===== src/rtl/datapath_ctrl_if.sv =====
// Handshake and datapath-control bundle between an instruction source and datapath_ctrl.
// The source drives start/instr; the sequencer drives status and every datapath strobe.
interface datapath_ctrl_if;
    logic        start;
    logic [15:0] instr;
    logic        busy;
    logic        done;
    logic        err;
    logic [7:0]  icount;
    logic [2:0]  readnum;
    logic [2:0]  writenum;
    logic        loada;
    logic        loadb;
    logic        loadc;
    logic        loads;
    logic        write;
    logic        vsel;
    logic        asel;
    logic        bsel;
    logic [1:0]  shift;
    logic [1:0]  ALUop;
    logic [15:0] datapath_in;

    modport master (
        output start, instr,
        input  busy, done, err, icount, readnum, writenum,
               loada, loadb, loadc, loads, write, vsel, asel, bsel,
               shift, ALUop, datapath_in
    );

    modport slave (
        input  start, instr,
        output busy, done, err, icount, readnum, writenum,
               loada, loadb, loadc, loads, write, vsel, asel, bsel,
               shift, ALUop, datapath_in
    );
endinterface


===== src/rtl/datapath_ctrl.sv =====
// Moore sequencer that executes one 16-bit instruction on the register-file/shifter/ALU datapath.
// Optional `DATAPATH_CTRL_STEP_EN adds a step input that gates every non-IDLE transition.
module datapath_ctrl (
    input  logic           clk,
    input  logic           reset,
`ifdef DATAPATH_CTRL_STEP_EN
    input  logic           step,
`endif
    datapath_ctrl_if.slave ctrl
);

    typedef enum logic [2:0] {
        S_IDLE, S_LOADA, S_LOADB, S_EXEC, S_WRITE, S_WRIMM, S_DONE
    } state_t;

    typedef enum logic [2:0] {
        C_MOVI, C_MOV, C_ADD, C_CMP, C_AND, C_MVN, C_ILL
    } iclass_t;

    function automatic iclass_t decode(input logic [15:0] i);
        case ({i[15:13], i[12:11]})
            5'b110_10: decode = C_MOVI;
            5'b110_00: decode = C_MOV;
            5'b101_00: decode = C_ADD;
            5'b101_01: decode = C_CMP;
            5'b101_10: decode = C_AND;
            5'b101_11: decode = C_MVN;
            default:   decode = C_ILL;
        endcase
    endfunction

    state_t      state_q, state_d;
    logic [15:0] instr_q;
    logic        err_q;
    logic [7:0]  icount_q;
    logic        advance;
    logic        accept;
    iclass_t     cls_q;

`ifdef DATAPATH_CTRL_STEP_EN
    assign advance = step;
`else
    assign advance = 1'b1;
`endif

    assign accept = (state_q == S_IDLE) && ctrl.start;
    assign cls_q  = decode(instr_q);

    // NOTE: state lives in always_ff with non-blocking assignments only, so every
    // register samples the pre-edge values of the others regardless of statement order.
    always_ff @(posedge clk or posedge reset) begin
        if (reset) begin
            state_q  <= S_IDLE;
            instr_q  <= '0;
            err_q    <= 1'b0;
            icount_q <= '0;
        end else begin
            state_q <= state_d;
            if (accept) begin
                instr_q <= ctrl.instr;
                err_q   <= (decode(ctrl.instr) == C_ILL);
            end
            if (state_q == S_DONE && advance && !err_q)
                icount_q <= icount_q + 8'd1;
        end
    end

    // NOTE: state_d gets its default before the case so no path leaves it
    // unassigned; otherwise synthesis infers a latch.
    always_comb begin
        state_d = state_q;
        case (state_q)
            S_IDLE: begin
                if (ctrl.start) begin
                    case (decode(ctrl.instr))
                        C_MOVI:               state_d = S_WRIMM;
                        C_MOV, C_MVN:         state_d = S_LOADB;
                        C_ADD, C_CMP, C_AND:  state_d = S_LOADA;
                        default:              state_d = S_DONE;
                    endcase
                end
            end
            S_LOADA: if (advance) state_d = S_LOADB;
            S_LOADB: if (advance) state_d = S_EXEC;
            S_EXEC:  if (advance) state_d = (cls_q == C_CMP) ? S_DONE : S_WRITE;
            S_WRITE: if (advance) state_d = S_DONE;
            S_WRIMM: if (advance) state_d = S_DONE;
            S_DONE:  if (advance) state_d = S_IDLE;
            default:              state_d = S_IDLE;
        endcase
    end

    logic [2:0]  readnum_o, writenum_o;
    logic        loada_o, loadb_o, loadc_o, loads_o, write_o, vsel_o, asel_o;
    logic [1:0]  shift_o, aluop_o;
    logic [15:0] datapath_in_o;

    // Outputs come only from state_q and the latched instruction.
    always_comb begin
        readnum_o     = '0;
        writenum_o    = '0;
        loada_o       = 1'b0;
        loadb_o       = 1'b0;
        loadc_o       = 1'b0;
        loads_o       = 1'b0;
        write_o       = 1'b0;
        vsel_o        = 1'b0;
        asel_o        = 1'b0;
        shift_o       = '0;
        aluop_o       = '0;
        datapath_in_o = '0;
        case (state_q)
            S_LOADA: begin
                readnum_o = instr_q[10:8];
                loada_o   = 1'b1;
            end
            S_LOADB: begin
                readnum_o = instr_q[2:0];
                loadb_o   = 1'b1;
            end
            S_EXEC: begin
                shift_o = instr_q[4:3];
                aluop_o = instr_q[12:11];
                loadc_o = 1'b1;
                case (cls_q)
                    C_MOV: begin
                        aluop_o = 2'b00;
                        asel_o  = 1'b1;
                    end
                    C_MVN: asel_o = 1'b1;
                    C_CMP: begin
                        loads_o = 1'b1;
                        loadc_o = 1'b0;
                    end
                    default: ;
                endcase
            end
            S_WRITE: begin
                writenum_o = instr_q[7:5];
                write_o    = 1'b1;
            end
            S_WRIMM: begin
                writenum_o    = instr_q[10:8];
                write_o       = 1'b1;
                vsel_o        = 1'b1;
                datapath_in_o = {{8{instr_q[7]}}, instr_q[7:0]};
            end
            default: ;
        endcase
    end

    assign ctrl.busy        = (state_q != S_IDLE);
    assign ctrl.done        = (state_q == S_DONE);
    assign ctrl.err         = err_q;
    assign ctrl.icount      = icount_q;
    assign ctrl.readnum     = readnum_o;
    assign ctrl.writenum    = writenum_o;
    assign ctrl.loada       = loada_o;
    assign ctrl.loadb       = loadb_o;
    assign ctrl.loadc       = loadc_o;
    assign ctrl.loads       = loads_o;
    assign ctrl.write       = write_o;
    assign ctrl.vsel        = vsel_o;
    assign ctrl.asel        = asel_o;
    assign ctrl.bsel        = 1'b0;
    assign ctrl.shift       = shift_o;
    assign ctrl.ALUop       = aluop_o;
    assign ctrl.datapath_in = datapath_in_o;

endmodule


===== src/flat_wrapper.sv =====
// flat-port wrapper written by rule: the top's interface ports become plain ports
module datapath_ctrl_flat 
  (clk, reset, ctrl_start, ctrl_instr, ctrl_busy, ctrl_done, ctrl_err, ctrl_icount, ctrl_readnum, ctrl_writenum, ctrl_loada, ctrl_loadb, ctrl_loadc, ctrl_loads, ctrl_write, ctrl_vsel, ctrl_asel, ctrl_bsel, ctrl_shift, ctrl_ALUop, ctrl_datapath_in);
  datapath_ctrl_if ctrl_i ();
  input  logic clk;
  input  logic reset;
  input wire logic [$bits(ctrl_i.start)-1:0] ctrl_start;
  input wire logic [$bits(ctrl_i.instr)-1:0] ctrl_instr;
  output wire logic [$bits(ctrl_i.busy)-1:0] ctrl_busy;
  output wire logic [$bits(ctrl_i.done)-1:0] ctrl_done;
  output wire logic [$bits(ctrl_i.err)-1:0] ctrl_err;
  output wire logic [$bits(ctrl_i.icount)-1:0] ctrl_icount;
  output wire logic [$bits(ctrl_i.readnum)-1:0] ctrl_readnum;
  output wire logic [$bits(ctrl_i.writenum)-1:0] ctrl_writenum;
  output wire logic [$bits(ctrl_i.loada)-1:0] ctrl_loada;
  output wire logic [$bits(ctrl_i.loadb)-1:0] ctrl_loadb;
  output wire logic [$bits(ctrl_i.loadc)-1:0] ctrl_loadc;
  output wire logic [$bits(ctrl_i.loads)-1:0] ctrl_loads;
  output wire logic [$bits(ctrl_i.write)-1:0] ctrl_write;
  output wire logic [$bits(ctrl_i.vsel)-1:0] ctrl_vsel;
  output wire logic [$bits(ctrl_i.asel)-1:0] ctrl_asel;
  output wire logic [$bits(ctrl_i.bsel)-1:0] ctrl_bsel;
  output wire logic [$bits(ctrl_i.shift)-1:0] ctrl_shift;
  output wire logic [$bits(ctrl_i.ALUop)-1:0] ctrl_ALUop;
  output wire logic [$bits(ctrl_i.datapath_in)-1:0] ctrl_datapath_in;
  assign ctrl_i.start = ctrl_start;
  assign ctrl_i.instr = ctrl_instr;
  assign ctrl_busy = ctrl_i.busy;
  assign ctrl_done = ctrl_i.done;
  assign ctrl_err = ctrl_i.err;
  assign ctrl_icount = ctrl_i.icount;
  assign ctrl_readnum = ctrl_i.readnum;
  assign ctrl_writenum = ctrl_i.writenum;
  assign ctrl_loada = ctrl_i.loada;
  assign ctrl_loadb = ctrl_i.loadb;
  assign ctrl_loadc = ctrl_i.loadc;
  assign ctrl_loads = ctrl_i.loads;
  assign ctrl_write = ctrl_i.write;
  assign ctrl_vsel = ctrl_i.vsel;
  assign ctrl_asel = ctrl_i.asel;
  assign ctrl_bsel = ctrl_i.bsel;
  assign ctrl_shift = ctrl_i.shift;
  assign ctrl_ALUop = ctrl_i.ALUop;
  assign ctrl_datapath_in = ctrl_i.datapath_in;
  datapath_ctrl u_core (.clk(clk), .reset(reset), .ctrl(ctrl_i));
endmodule

===== config.mk =====
export PLATFORM = ihp-sg13g2
export DESIGN_NAME = datapath_ctrl_flat
export DESIGN_NICKNAME = d
export VERILOG_FILES = /design/src/rtl/datapath_ctrl_if.sv /design/src/rtl/datapath_ctrl.sv /design/src/flat_wrapper.sv
export SDC_FILE = /design/constraint.sdc
export NUM_CORES = 1
export LEC_CHECK = 0
export BUFFER_PORTS_ARGS = -buffer_cell sg13g2_buf_4
export CAP_MARGIN = 5
export CORE_UTILIZATION = 53
export CTS_CLUSTER_DIAMETER = 150
export DETAILED_ROUTE_END_ITERATION = 16
export GPL_TIMING_DRIVEN = 0
export PLACE_DENSITY = 0.83
export SYNTH_ARGS = -nofsm -noshare
export SYNTH_HDL_FRONTEND = slang
export SYNTH_SLANG_ARGS = --single-unit
export TNS_END_PERCENT = 100

===== constraint.sdc =====
create_clock -name clk -period 1.47 [get_ports clk]
set_input_delay 0.294 -clock clk [delete_from_list [all_inputs] [get_ports clk]]
set_output_delay 0.294 -clock clk [all_outputs]
set_load 0.01 [all_outputs]

Word-level counts from Yosys, hierarchy flattened
Cells that the tools add are included.
{"block": "word_totals", "inputBits": 19, "elab_cells": 68, "out_inout_bits": 45, "register_bits": 28}
{"block": "op_classes", "n_reduce_logical": 10, "n_eq_ne": 28, "muxes": 25, "n_addsub": 1}
{"cell": "5-bit == test, second input constant", "count": 12}
{"cell": "3-bit case mux with 6 select lines", "count": 2}
{"cell": "3-bit == test, second input constant", "count": 7}
{"cell": "16-bit two-way mux", "count": 1}
{"cell": "3-bit by 2-bit == test with 1-bit output, second input constant", "count": 5}
{"cell": "3-bit case mux with 5 select lines", "count": 1}
{"cell": "3-bit two-way mux", "count": 4}
{"cell": "3-bit case mux with 2 select lines", "count": 2}
{"cell": "1-bit two-way mux", "count": 10}
{"cell": "3-bit by 1-bit == test with 1-bit output, second input constant", "count": 3}
{"cell": "3-bit case mux with 3 select lines", "count": 1}
{"cell": "8-bit by 1-bit adder with 8-bit output, second input constant", "count": 1}
{"cell": "2-bit two-way mux", "count": 4}
{"cell": "3-bit logical NOT", "count": 2}
{"cell": "2-bit OR reduction", "count": 3}
{"cell": "3-bit nonzero test", "count": 1}
{"cell": "3-bit OR reduction", "count": 1}
{"cell": "1-bit logical AND", "count": 2}
{"cell": "2-bit != test, second input constant", "count": 1}
{"cell": "1-bit logical NOT", "count": 1}

Longest topological paths before layout
Gate-level depths: netlist (run 1).
{"block": "depth", "word_depth": 9, "depth_mapped": 7, "ltp_nobuf": 5}

Least setup slack after synthesis (run 1)
No wires, ideal clock.
{"block": "synth_timing", "path_kind": "reg-to-output", "from": "register u_core.state_q[1]", "to": "output port ctrl_datapath_in[10]", "path_stages_with_launch": 8, "arrival_ns": 0.969, "n_path_buf": 2, "required_time_ns": 1.176, "path_slack_ns": 0.207, "cell_sequence": "dfrbpq_1 -> inv_1 -> nand2_1 -> inv_1 -> and2_1 -> buf_1 -> and2_1 -> buf_1"}
{"block": "synth_via", "elab_chain_cells": 2}
{"element": "start, declared", "line": "datapath_ctrl.sv:32", "source": "state_t state_q, state_d;"}
{"element": "start signal, assigned", "line": "datapath_ctrl.sv:58", "source": "state_q <= state_d;"}
{"element": "3-bit == test", "line": "datapath_ctrl.sv:112", "source": "case (state_q)"}
{"element": "16-bit two-way mux", "line": "datapath_ctrl.sv:112"}
{"element": "end, declared", "line": "flat_wrapper.sv:25", "source": "output wire logic [$bits(ctrl_i.datapath_in)-1:0] ctrl_datapath_in;"}
No other way between the ends.

Worst setup path after layout (run 1)
{"block": "layout_timing", "from": "register u_core.state_q[0]", "to": "output port ctrl_datapath_in[15]"}
Same word-level chain as after synthesis.

==> results of run 1 <==
==> synthesized netlist by cell type (all sizes together) <==
master,n
nand3,3
nor4,1
and3,1
nor3,4
xnor2,6
nand3b,3
and2,18
nor2b,2
or4,1
dfrbpq,28
a221oi,1
a21o,2
o21ai,5
nand2,9
a21oi,8
mux2,15
xor2,2
nand2b,6
buf,13
tielo,1
inv,15
a22oi,3
nand4,2
nor2,3
==> per-layer routing <==
metal   global-route usage, %  wire length (µm)
Metal5                      0                 0
Metal4                  0.221               118
Metal3                   11.0              2250
Metal2                   21.6              3680
==> power by group through the flow <==
stage                     clock, mW  sequential [mW]  combinational (mW)
after global routing          0.310             1.68                1.21
after detailed placement          0             1.67               0.975
after CTS                     0.281             1.65                1.06
after global placement            0             1.66               0.928
final                         0.274             1.65                1.10
after floorplan                   0             1.62               0.530
==> worst min-delay path by stage <==
stage                     startpoint  slack, ns  cells after the start                     to
3_5_place_dp      u_core.instr_q[15]       0.29                      2     u_core.instr_q[15]
5_1_grt                ctrl_instr[7]       0.28                      2      u_core.instr_q[7]
2_1_floorplan     u_core.instr_q[15]       0.27                      2     u_core.instr_q[15]
4_1_cts                ctrl_instr[7]       0.28                      2      u_core.instr_q[7]
6_report               ctrl_instr[7]       0.29                      2      u_core.instr_q[7]
3_3_place_gp   u_core.ctrl.icount[7]       0.28                      1  u_core.ctrl.icount[7]
==> area by class of cell <==
type / count / area, µm² / share of cell area, %
Multi-Input combinational cell: 95 / 1090 / 28.4
Inverter: 15 / 85.3 / 2.21
Buffer: 12 / 118 / 3.06
Tie cell: 1 / 7.26 / 0.188
Timing Repair Buffer: 80 / 1100 / 28.6
Sequential cell: 28 / 1380 / 35.7
Clock buffer: 5 / 72.6 / 1.88
==> registers in the layout, indices dropped and copies added, names as in the netlist <==
| register | count |
|---|---|
| u_core.ctrl.err | 1 |
| u_core.ctrl.icount | 8 |
| u_core.state_q | 3 |
| u_core.instr_q | 16 |
==> stage by stage <==
stage          power (mW)  setup TNS (ns)  worst slack (ns)
3_5_place_dp         2.65         -0.0178          -0.00895
4_1_cts              2.99               0            0.0159
6_report             3.03               0            0.0557
5_1_grt              3.20         -0.0726           -0.0278
2_1_floorplan        2.15               0             0.207
3_3_place_gp         2.59               0             0.112
==> cells in the final DEF, fill, tap and decap left out, types with 5 or more instances in the layout <==
cell,Yosys,final
xnor2_1,6,6
buf_8,0,5
and2_1,18,15
mux2_1,15,15
buf_4,2,69
inv_1,15,13
dfrbpq_1,28,25
nand2_1,9,8
buf_1,11,20
o21ai_1,5,5
a21oi_1,8,8
nand2b_1,6,6
==> timing repair <==
action / CTS / global route
hold buffers: 0 / 0
resized for setup: 10 / 9
setup buffers: 5 / 5
setup endpoints to repair: 15 / 17
pin swaps: 1 / 0
==> cells by family after synthesis <==
group | Yosys count
flip-flops | 28
AND/OR/NAND/NOR | 53
XOR/XNOR | 8
multiplexers | 15
other | 1
AO/OA/AOI/OAI | 19
buffers and inverters | 28
==> out/metrics.cfg, run 1 <==
[outcome]
status = completed

[timing]
worst_pin_slew_ns = 0.253
finalCritPeriodShare_pct = 96.2
setup_viol = 0
drv_fanout = 0
holdWs_ns = 0.288
max_freq_mhz = 707
final-hold-violation-count = 0
finClkSkew_ns = 0.00406
relSlewSlack_pct = 89.9
report.final.slew_viol_count = 0
period_needed_ns = 1.41

[worst_setup_path]
rr_worst_depth = 8
cp_num_cells = 8
crit_buf_inv = 6
crit_required_ns = 1.18
r2r-end = u_core.instr_q[3]
cp_common_cell = buf_8
arrival_ns = 1.12
critPathMaxStageDelay_ns = 0.21
path_max_fanout = 8
crit_start = u_core.state_q[0]
cp_top_family = buffers and inverters
cpMaxStageDelayCell = dfrbpq_2
rrSetupSlack_ns = 0.11
cp-start-kind = flop
r2r_start = u_core.state_q[1]
path_cells = buf_8 -> buf_8 -> and2_2 -> buf_8 -> and2_2 -> buf_8 -> buf_1 -> buf_4
crit_path_end_kind = output port
setup.worst_path.end = ctrl_datapath_in[15]
critPathKind = flop to output port

[route]
vias = 1302
first_iter_violations = 71
drtPass1Iterations = 4
drc_errors = 0
wl_um = 6050
ant_nets = 0
post_drt_wl_per_cell_um = 25.6
vias_per_cell = 5.52

[cts]
clock_latency_ns = 0.19
cts_root_buffer = buf_4
cts_max_path_buffers = 2
tritoncts = done
h-tree-depth = 2
numCtsBuffers = 5
clk_pin_slew_ns = 0.05
cts_sinks = 28

[logic_synthesis]
synth_cells = 152
yosys.cell_types.count = 26
synth-xor-area-share_pct = 4.39
synth_fp_nets = 171
synth_mux_area_share_pct = 10.3
yosys.area.top_type = dfrbpq_1
syn_area_um2 = 2650
synthSimpleGateAreaFrac_pct = 18.8
yosysWarnings = 1
synth_comb_area_leader = simple AND/OR/NAND/NOR gates
yosysTopAreaCellShare_pct = 51.8
synth.ff_latch_count = 28
synth_compound_area_share_pct = 7.19
avgSynthCellArea_um2 = 17.4
yosysSeqAreaShare_pct = 51.8
synth_area_leaders = dfrbpq_1, mux2_1, and2_1

[power_and_ir_drop]
p_sw_share_pct = 25.6
p_leak_nw = 97.6
ir_worst_vdd_mv = 13.3
internal_power_mw = 2.25
combinationalPowerShare_pct = 36.4
p_switching_mw = 0.773
pwr-share-seq_pct = 54.5
power_frac_clock_pct = 9.1
power.density_nw_per_um2 = 785

[layout]
fill_cells = 175
design_area_um2 = 3860
antenna_cells = 0
fin_util_pct = 80.9
final_nets = 257
area_growth_pct = 45.6
drive_gt1_share_pct = 37.7
instances_no_fill = 236

[grt]
overflow = 0
antenna_found_initial = 0
gr-usage-all-layers_pct = 7.86
grt_pass1_wl_um = 9520
grt_max_degree = 9
grt_pass1_vias = 1381

[floorplanning]
die_width_um = 106
rows = 18
n_tap_cell = 0
core-area_um2 = 4770
die-area_um2 = 11200
initial_utilization_pct = 55.5
io_pins = 64
fp.dieH_um = 106

[place]
dp.cells = 222
dp_hpwl_um = 4860
place.gp.congestion = 0.561
placed_cell_area_um2 = 3610
portBuffers = 62

[job]
drv_cap = 0

[hold_path]
min_path_type = primary input to flop

(Power assumes the default switching activity.)
==> run 2: changes to the inputs <==
Settings changed: BUFFER_PORTS_ARGS -buffer_cell sg13g2_buf_4 to default, CORE_UTILIZATION 53 to 66, DONT_BUFFER_PORTS from default to 1, SETUP_SLACK_MARGIN from default to 0.5.
==> run 2 against run 1 <==
  * Synthesized area unchanged
  * Synthesized cell count unchanged
  * The flow now stops in global routing (5_1_grt)
==> out/metrics.cfg, run 2 <==
[cts]
h-tree-depth = 2  ; unchanged
cts_root_buffer = buf_2
cts_sinks = 28  ; unchanged
cts_max_path_buffers = 2  ; unchanged
numCtsBuffers = 5  ; unchanged
cts-hold-fix-buffers = 0  ; unchanged

[floorplanning]
initial_utilization_pct = 69.6  ; +14 points
io_pins = 64  ; unchanged
rows = 16  ; -2
die_width_um = 98.3  ; -7.0%
fp.dieH_um = 98.3  ; -7.0%

[place]
portBuffers = 0  ; -100%
dp_hpwl_um = 4080  ; -16%
place.gp.congestion = 0.488  ; -13%

[logic_synthesis]
synth_cells = 152  ; unchanged
synth_mux_area_share_pct = 10.3  ; unchanged
synth_fp_nets = 171  ; unchanged
yosys.cell_types.count = 26  ; unchanged
synthSimpleGateAreaFrac_pct = 18.8  ; unchanged
synth-xor-area-share_pct = 4.39  ; unchanged
synth_compound_area_share_pct = 7.19  ; unchanged
synth_comb_area_leader = simple AND/OR/NAND/NOR gates
synth_common_cells = dfrbpq_1, and2_1, inv_1, mux2_1, buf_1
yosys.area.top_type = dfrbpq_1
ys.flop_type = dfrbpq_1
avgSynthCellArea_um2 = 17.4  ; unchanged
syn_area_um2 = 2650  ; unchanged
synth_most_common_cell = dfrbpq_1
yosysTopAreaCellShare_pct = 51.8  ; unchanged
synth.ff_latch_count = 28  ; unchanged
synth_area_leaders = dfrbpq_1, mux2_1, and2_1
yosysWarnings = 1  ; unchanged
yosysSeqAreaShare_pct = 51.8  ; unchanged

[outcome]
status = aborted with a tool error
error_line = [ERROR DPL-0038] Utilization greater than 100%, impossible to legalize
failed_stage = global routing (5_1_grt)

[timing]
crit_endpoint = ctrl_datapath_in[9]
worst-ep-kind = output port

[grt]
grt_max_degree = 9

-- run 2: cell counts after synthesis --
Identical to the previous run, type by type.
-- run 2: stage by stage --
step	cells	util, %	hold WS (ns)	setup WS, ns	cell area (µm²)
4_1_cts	215	96.6	0.194	0.178	3670
3_5_place_dp	159	72.2	0.300	0.111	2750
3_3_place_gp	152	70.8	0.290	0.343	2690
2_1_floorplan	152	-	0.273	0.413	2690
-- run 2: repair_timing --
item                                   4_1_cts
setup endpoints to repair                   54
pin swaps                                   12
cloned                                       2
setup buffers                               47
resized for setup                           64
endpoints found under the hold margin        0
-- run 2: cells by family after synthesis --
family / Yosys count
AOI/OAI and AO/OA: 19
muxes: 15
DFF: 28
buffers and inverters: 28
other: 1
xor gates and xnor gates: 8
and+or+nand+nor: 53
==> run 3: changes to the inputs <==
Settings changed: CORE_AREA from default to 18 18 109 112, CORE_UTILIZATION 66 to default, CTS_CLUSTER_DIAMETER 150 to default, DIE_AREA from default to 0 0 127 130, PLACE_DENSITY 0.83 to default, PLACE_DENSITY_LB_ADDON from default to 0.15, SETUP_SLACK_MARGIN 0.5 to default.
==> run 3 against run 2 <==
  * The run now ends clean
==> out/metrics.cfg, run 3 (synthesized netlist as in run 1, its figures left out) <==
[floorplanning]
rows = 24  ; +8
die_width_um = 127  ; +29%
fp.dieH_um = 130  ; +32%
n_tap_cell = 0
io_pins = 64  ; unchanged
die-area_um2 = 16500
core-area_um2 = 8230
initial_utilization_pct = 32.2  ; -37 points

[route]
drtPass1Iterations = 4
drt-metal2-wl_um = 3410
dr_wl_metal3_um = 2270
ant_nets = 0
first_iter_violations = 66
post_drt_wl_per_cell_um = 32.9
vias_per_cell = 6.11
metal4_length_um = 49
drc_errors = 0
vias = 1064
wl_um = 5720

[layout]
seqCellArea_um2 = 1380
final_common_cell = dfrbpq_1
fill_cells = 543
area_growth_pct = 12.9
largest_register_ffs = 16
layout_common_cells = dfrbpq_1, and2_1, mux2_1, buf_1, inv_1
top_register = u_core.instr_q
antenna_cells = 0
multiInputGateArea_um2 = 1090
final_nets = 195
drive_gt1_share_pct = 16.7
design_area_um2 = 2990

[timing]
setup_viol = 0
max_freq_mhz = 720
holdWs_ns = 0.205
relSlewSlack_pct = 90.6
finClkSkew_ns = 0.00285
rsz0062_at_grt = no
worst_pin_slew_ns = 0.235
final-hold-violation-count = 0
finalCritPeriodShare_pct = 94.5
drv_fanout = 0
period_needed_ns = 1.39
report.final.slew_viol_count = 0
fin_setup_tns_ns = 0

[place]
placed_cell_area_um2 = 2700  ; -1.7%
place.gp.congestion = 0.485  ; -0.63%
portBuffers = 0  ; unchanged
dp_hpwl_um = 4660  ; +14%

[grt]
grt_pass1_wl_um = 8550
gr-usage-all-layers_pct = 4.81
antenna_found_initial = 0
grt_max_degree = 11
overflow = 0
grt_pass1_vias = 1121

[cts]
tritoncts = done
numCtsBuffers = 5  ; unchanged
clock_latency_ns = 0.19
cts_max_path_buffers = 2  ; unchanged
clk_pin_slew_ns = 0.05
cts-hold-fix-buffers = 0  ; unchanged
cts_root_buffer = buf_4
h-tree-depth = 2  ; unchanged
cts_sinks = 28  ; unchanged

[worst_setup_path]
path_max_fanout = 8
crit_required_ns = 1.18
critPathMaxStageDelay_ns = 0.20
cp-start-kind = flop
cp_common_cell = buf_8
path_cells = buf_2 -> buf_8 -> and2_2 -> buf_8 -> and2_2 -> buf_8
cpMaxStageDelayCell = dfrbpq_2
arrival_ns = 1.10
critPathKind = flop to output port
crit_path_end_kind = output port

[hold_path]
min_path_type = primary input to flop

[power_and_ir_drop]
ir_worst_vdd_mv = 3.13
p_leak_nw = 340
total_power_mw = 2.73
power.density_nw_per_um2 = 912

[job]
drv_cap = 0

[outcome]
status = completed

run 3: layout make-up:
cell class / count / share of cell area [%]
plain buffers: 12 / 6.19
clock buffers: 5 / 2.43
inverters: 15 / 2.98
multi-input cells: 96 / 36.6
flip-flops and latches: 28 / 46.1
tie cells: 1 / 0.243
repair buffers: 17 / 5.46
run 3: final timing paths:
kind                                    start                    end  slack (ns)  depth (start not counted)
min in group asynchronous               reset      u_core.instr_q[3]        0.46                          2
max                         u_core.state_q[0]    ctrl_datapath_in[8]        0.08                          6
max in group asynchronous               reset  u_core.ctrl.icount[4]        0.65                          3
min                            ctrl_instr[15]      u_core.state_q[0]        0.20                          2
min reg2reg                u_core.instr_q[15]     u_core.instr_q[15]        0.31                          2
max reg2reg                 u_core.state_q[1]      u_core.instr_q[4]        0.17                          9
run 3: metal layers:
metal	global-route usage, %	part of all wire, %
Metal3	6.99	40
Metal2	12.9	60
Metal4	0	0.86
Metal5	0	0
run 3: where the power goes:
group,total [mW],switching [mW],internal [mW]
combinational,0.779,0.370,0.409
sequential,1.67,0.196,1.47
clock,0.278,0.152,0.126
total,2.73,0.718,2.01
run 3: what timing repair did:
| item | in CTS | in global routing |
|---|---|---|
| resized for setup | 7 | 23 |
| pin swaps | 1 | 0 |
| gates cloned | 1 | 0 |
| endpoints found under the setup margin | 19 | 20 |
| setup buffers | 0 | 9 |
run 3: worst max-delay path, delay by kind of cell (launching register included):
kind | cells | cell delay (ns)
flops | 1 | 0.20
buf+inv | 4 | 0.39
simple gates | 2 | 0.31
run 3: per-stage QoR:
step	setup WS, ns	util (%)	std cells
6_report	0.0807	36.3	174
5_1_grt	0.00891	36.3	174
4_1_cts	0.00687	34.0	165
3_5_place_dp	-0.0326	32.8	159
3_3_place_gp	-0.0121	32.2	152
2_1_floorplan	0.207	-	152
==> run 4: changes to the inputs <==
Settings changed: REMOVE_ABC_BUFFERS from default to 1.
==> run 4 against run 3 <==
  * Hold slack got worse by 0.0033 ns
  * Sequential power is essentially flat
  * Via count down 3.7%
  * Maximum frequency is 2.0% higher
  * Die area unchanged
  * Core utilization is 3.0 points lower
  * Critical path depth decreased by 1
  * Sequential share of layout area up 4.1 points
  * Clock skew increased by 0.0041 ns
  * Total power shrank 3.6%
  * Critical endpoint is now ctrl_datapath_in[12]
  * Highest routed layer unchanged
==> out/metrics.cfg, run 4 (synthesized netlist as in run 1, its figures left out) <==
[outcome]
status = completed

[floorplanning]
core-area_um2 = 8230  ; unchanged
die-area_um2 = 16500  ; unchanged
initial_utilization_pct = 32.2  ; unchanged
io_pins = 64  ; unchanged
fp.dieH_um = 130  ; unchanged
n_tap_cell = 0  ; unchanged
die_width_um = 127  ; unchanged
rows = 24  ; unchanged

[layout]
layout_common_cells = dfrbpq_1, and2_1, mux2_1
final_common_cell = dfrbpq_1
top_register = u_core.instr_q
drive_gt1_share_pct = 10.8  ; -5.9 points
area_growth_pct = 3.50
design_area_um2 = 2740  ; -8.3%
instances_no_fill = 158  ; -9.2%
fin_util_pct = 33.3  ; -3.0 points
fill_cells = 557  ; +2.6%
final_nets = 179  ; -8.2%
antenna_cells = 0  ; unchanged
largest_register_ffs = 16  ; unchanged

[timing]
timing.final.ws_setup_ns = 0.108  ; +0.0271 ns
holdWs_ns = 0.201  ; -0.00332 ns
fin_setup_tns_ns = 0  ; unchanged
final-hold-violation-count = 0  ; unchanged
report.final.slew_viol_count = 0  ; unchanged
relSlewSlack_pct = 90.8  ; +0.21 points
finalCritPeriodShare_pct = 92.7  ; -1.8 points
drv_fanout = 0  ; unchanged
worst_pin_slew_ns = 0.229  ; -0.00537 ns
setup_viol = 0  ; unchanged
rsz0062_at_grt = no
max_freq_mhz = 734  ; +2.0%
period_needed_ns = 1.36  ; -0.0271 ns
finClkSkew_ns = 0.00698  ; +0.00413 ns

[cts]
h-tree-depth = 2  ; unchanged
tritoncts = done
cts_root_buffer = buf_4
numCtsBuffers = 5  ; unchanged
cts_max_path_buffers = 2  ; unchanged
cts-hold-fix-buffers = 0  ; unchanged
clk_pin_slew_ns = 0.05  ; about the same
cts_sinks = 28  ; unchanged
clock_latency_ns = 0.20  ; about the same

[worst_setup_path]
path_max_fanout = 9  ; +1
r2r_start = u_core.state_q[0]
crit_required_ns = 1.18  ; about the same
rrSetupSlack_ns = 0.26  ; +0.09 ns
rr_worst_depth = 6  ; -3
crit_path_end_kind = output port
r2r-end = u_core.instr_q[1]
critPathKind = flop to output port
cp-start-kind = flop
arrival_ns = 1.07  ; -0.03 ns

[power_and_ir_drop]
power.density_nw_per_um2 = 959  ; +5.1%
internal_power_mw = 1.92  ; -4.3%
pwr-share-seq_pct = 63.3  ; +2.1 points
combinationalPowerShare_pct = 25.7  ; -2.9 points
p_switching_mw = 0.705  ; -1.8%
total_power_mw = 2.63  ; -3.6%
power_frac_clock_pct = 10.9  ; +0.7 points
p_leak_nw = 350  ; +2.8%
p_sw_share_pct = 26.8  ; +0.50 points
ir_worst_vdd_mv = 4.42  ; +41%

[route]
post_drt_wl_per_cell_um = 34.3  ; +4.2%
wl_um = 5420  ; -5.4%
vias = 1025  ; -3.7%
drtPass1Iterations = 4  ; unchanged
drc_errors = 0  ; unchanged
first_iter_violations = 59  ; -11%
vias_per_cell = 6.49  ; +6.1%
ant_nets = 0  ; unchanged

[hold_path]
hold_path_end = u_core.state_q[0]
hold-path-cell-count = 2  ; unchanged
min_path_type = primary input to flop
min_from = ctrl_instr[15]

[place]
placed_cell_area_um2 = 2610  ; -3.2%
dp_hpwl_um = 4300  ; -7.8%
place.gp.congestion = 0.503  ; +3.6%
preCtsSetupSlack_ns = -0.0333  ; -0.000759 ns
dp.cells = 149  ; -6.3%
portBuffers = 0  ; unchanged

[grt]
antenna_found_initial = 0  ; unchanged
grt_pass1_wl_um = 8100  ; -5.3%
gr-usage-all-layers_pct = 4.61  ; -0.20 points
grt_pass1_vias = 1112  ; -0.80%
grt_max_degree = 10  ; -1
overflow = 0  ; unchanged

[job]
drv_cap = 0  ; unchanged

## run 4: area by class of cell
cell class	instances	area (µm²)	share of cell area [%]
timing repair buffer	13	96.2	3.51
tie	1	7.26	0.265
inverter	15	85.3	3.11
sequential	28	1380	50.2
clock buffer	5	72.6	2.65
multi-input combinational	96	1100	40.3
## run 4: worst max-delay path, stage by stage (launching register included)
cell and delay (ns):
dfrbpq_2 0.21, inv_1 0.06, nand2_2 0.09, inv_2 0.07
and2_2 0.17, and2_2 0.27
## run 4: power by group through the flow
stage	combinational [mW]	sequential [mW]	clock, mW
global placement	0.597	1.69	0
floorplan	0.496	1.63	0
finish	0.676	1.66	0.287
global route	0.760	1.70	0.331
detailed placement	0.642	1.69	0
CTS	0.658	1.68	0.304
## run 4: how the worst max path moves through the flow
stage,startpoint,end,slack [ns]
floorplan,u_core.state_q[1],ctrl_datapath_in[10],0.21
global placement,u_core.state_q[1],ctrl_datapath_in[10],-0.03
detailed placement,u_core.state_q[1],ctrl_datapath_in[10],-0.03
CTS,u_core.state_q[0],ctrl_asel,0.008
global route,u_core.state_q[1],ctrl_datapath_in[15],0.01
finish,u_core.state_q[1],ctrl_datapath_in[12],0.11
## run 4: metal layers
metal   global-route usage (%)  routed length, µm  share of wire (%)  vias up
Metal1                       -                  -                  -      531
Metal5                       0                  0                  0        -
Metal3                    7.03               2200                 41        6
Metal2                    11.9               3200                 59      488
Metal4                       0                 17               0.31        0
## run 4: repair_timing
| action | CTS | global route |
|---|---|---|
| setup buffers | 0 | 3 |
| pin swaps | 2 | 1 |
| gates cloned | 1 | 0 |
| gates resized for setup | 6 | 4 |
| endpoints found under the setup margin | 17 | 14 |
| hold endpoints to repair | 0 | 0 |
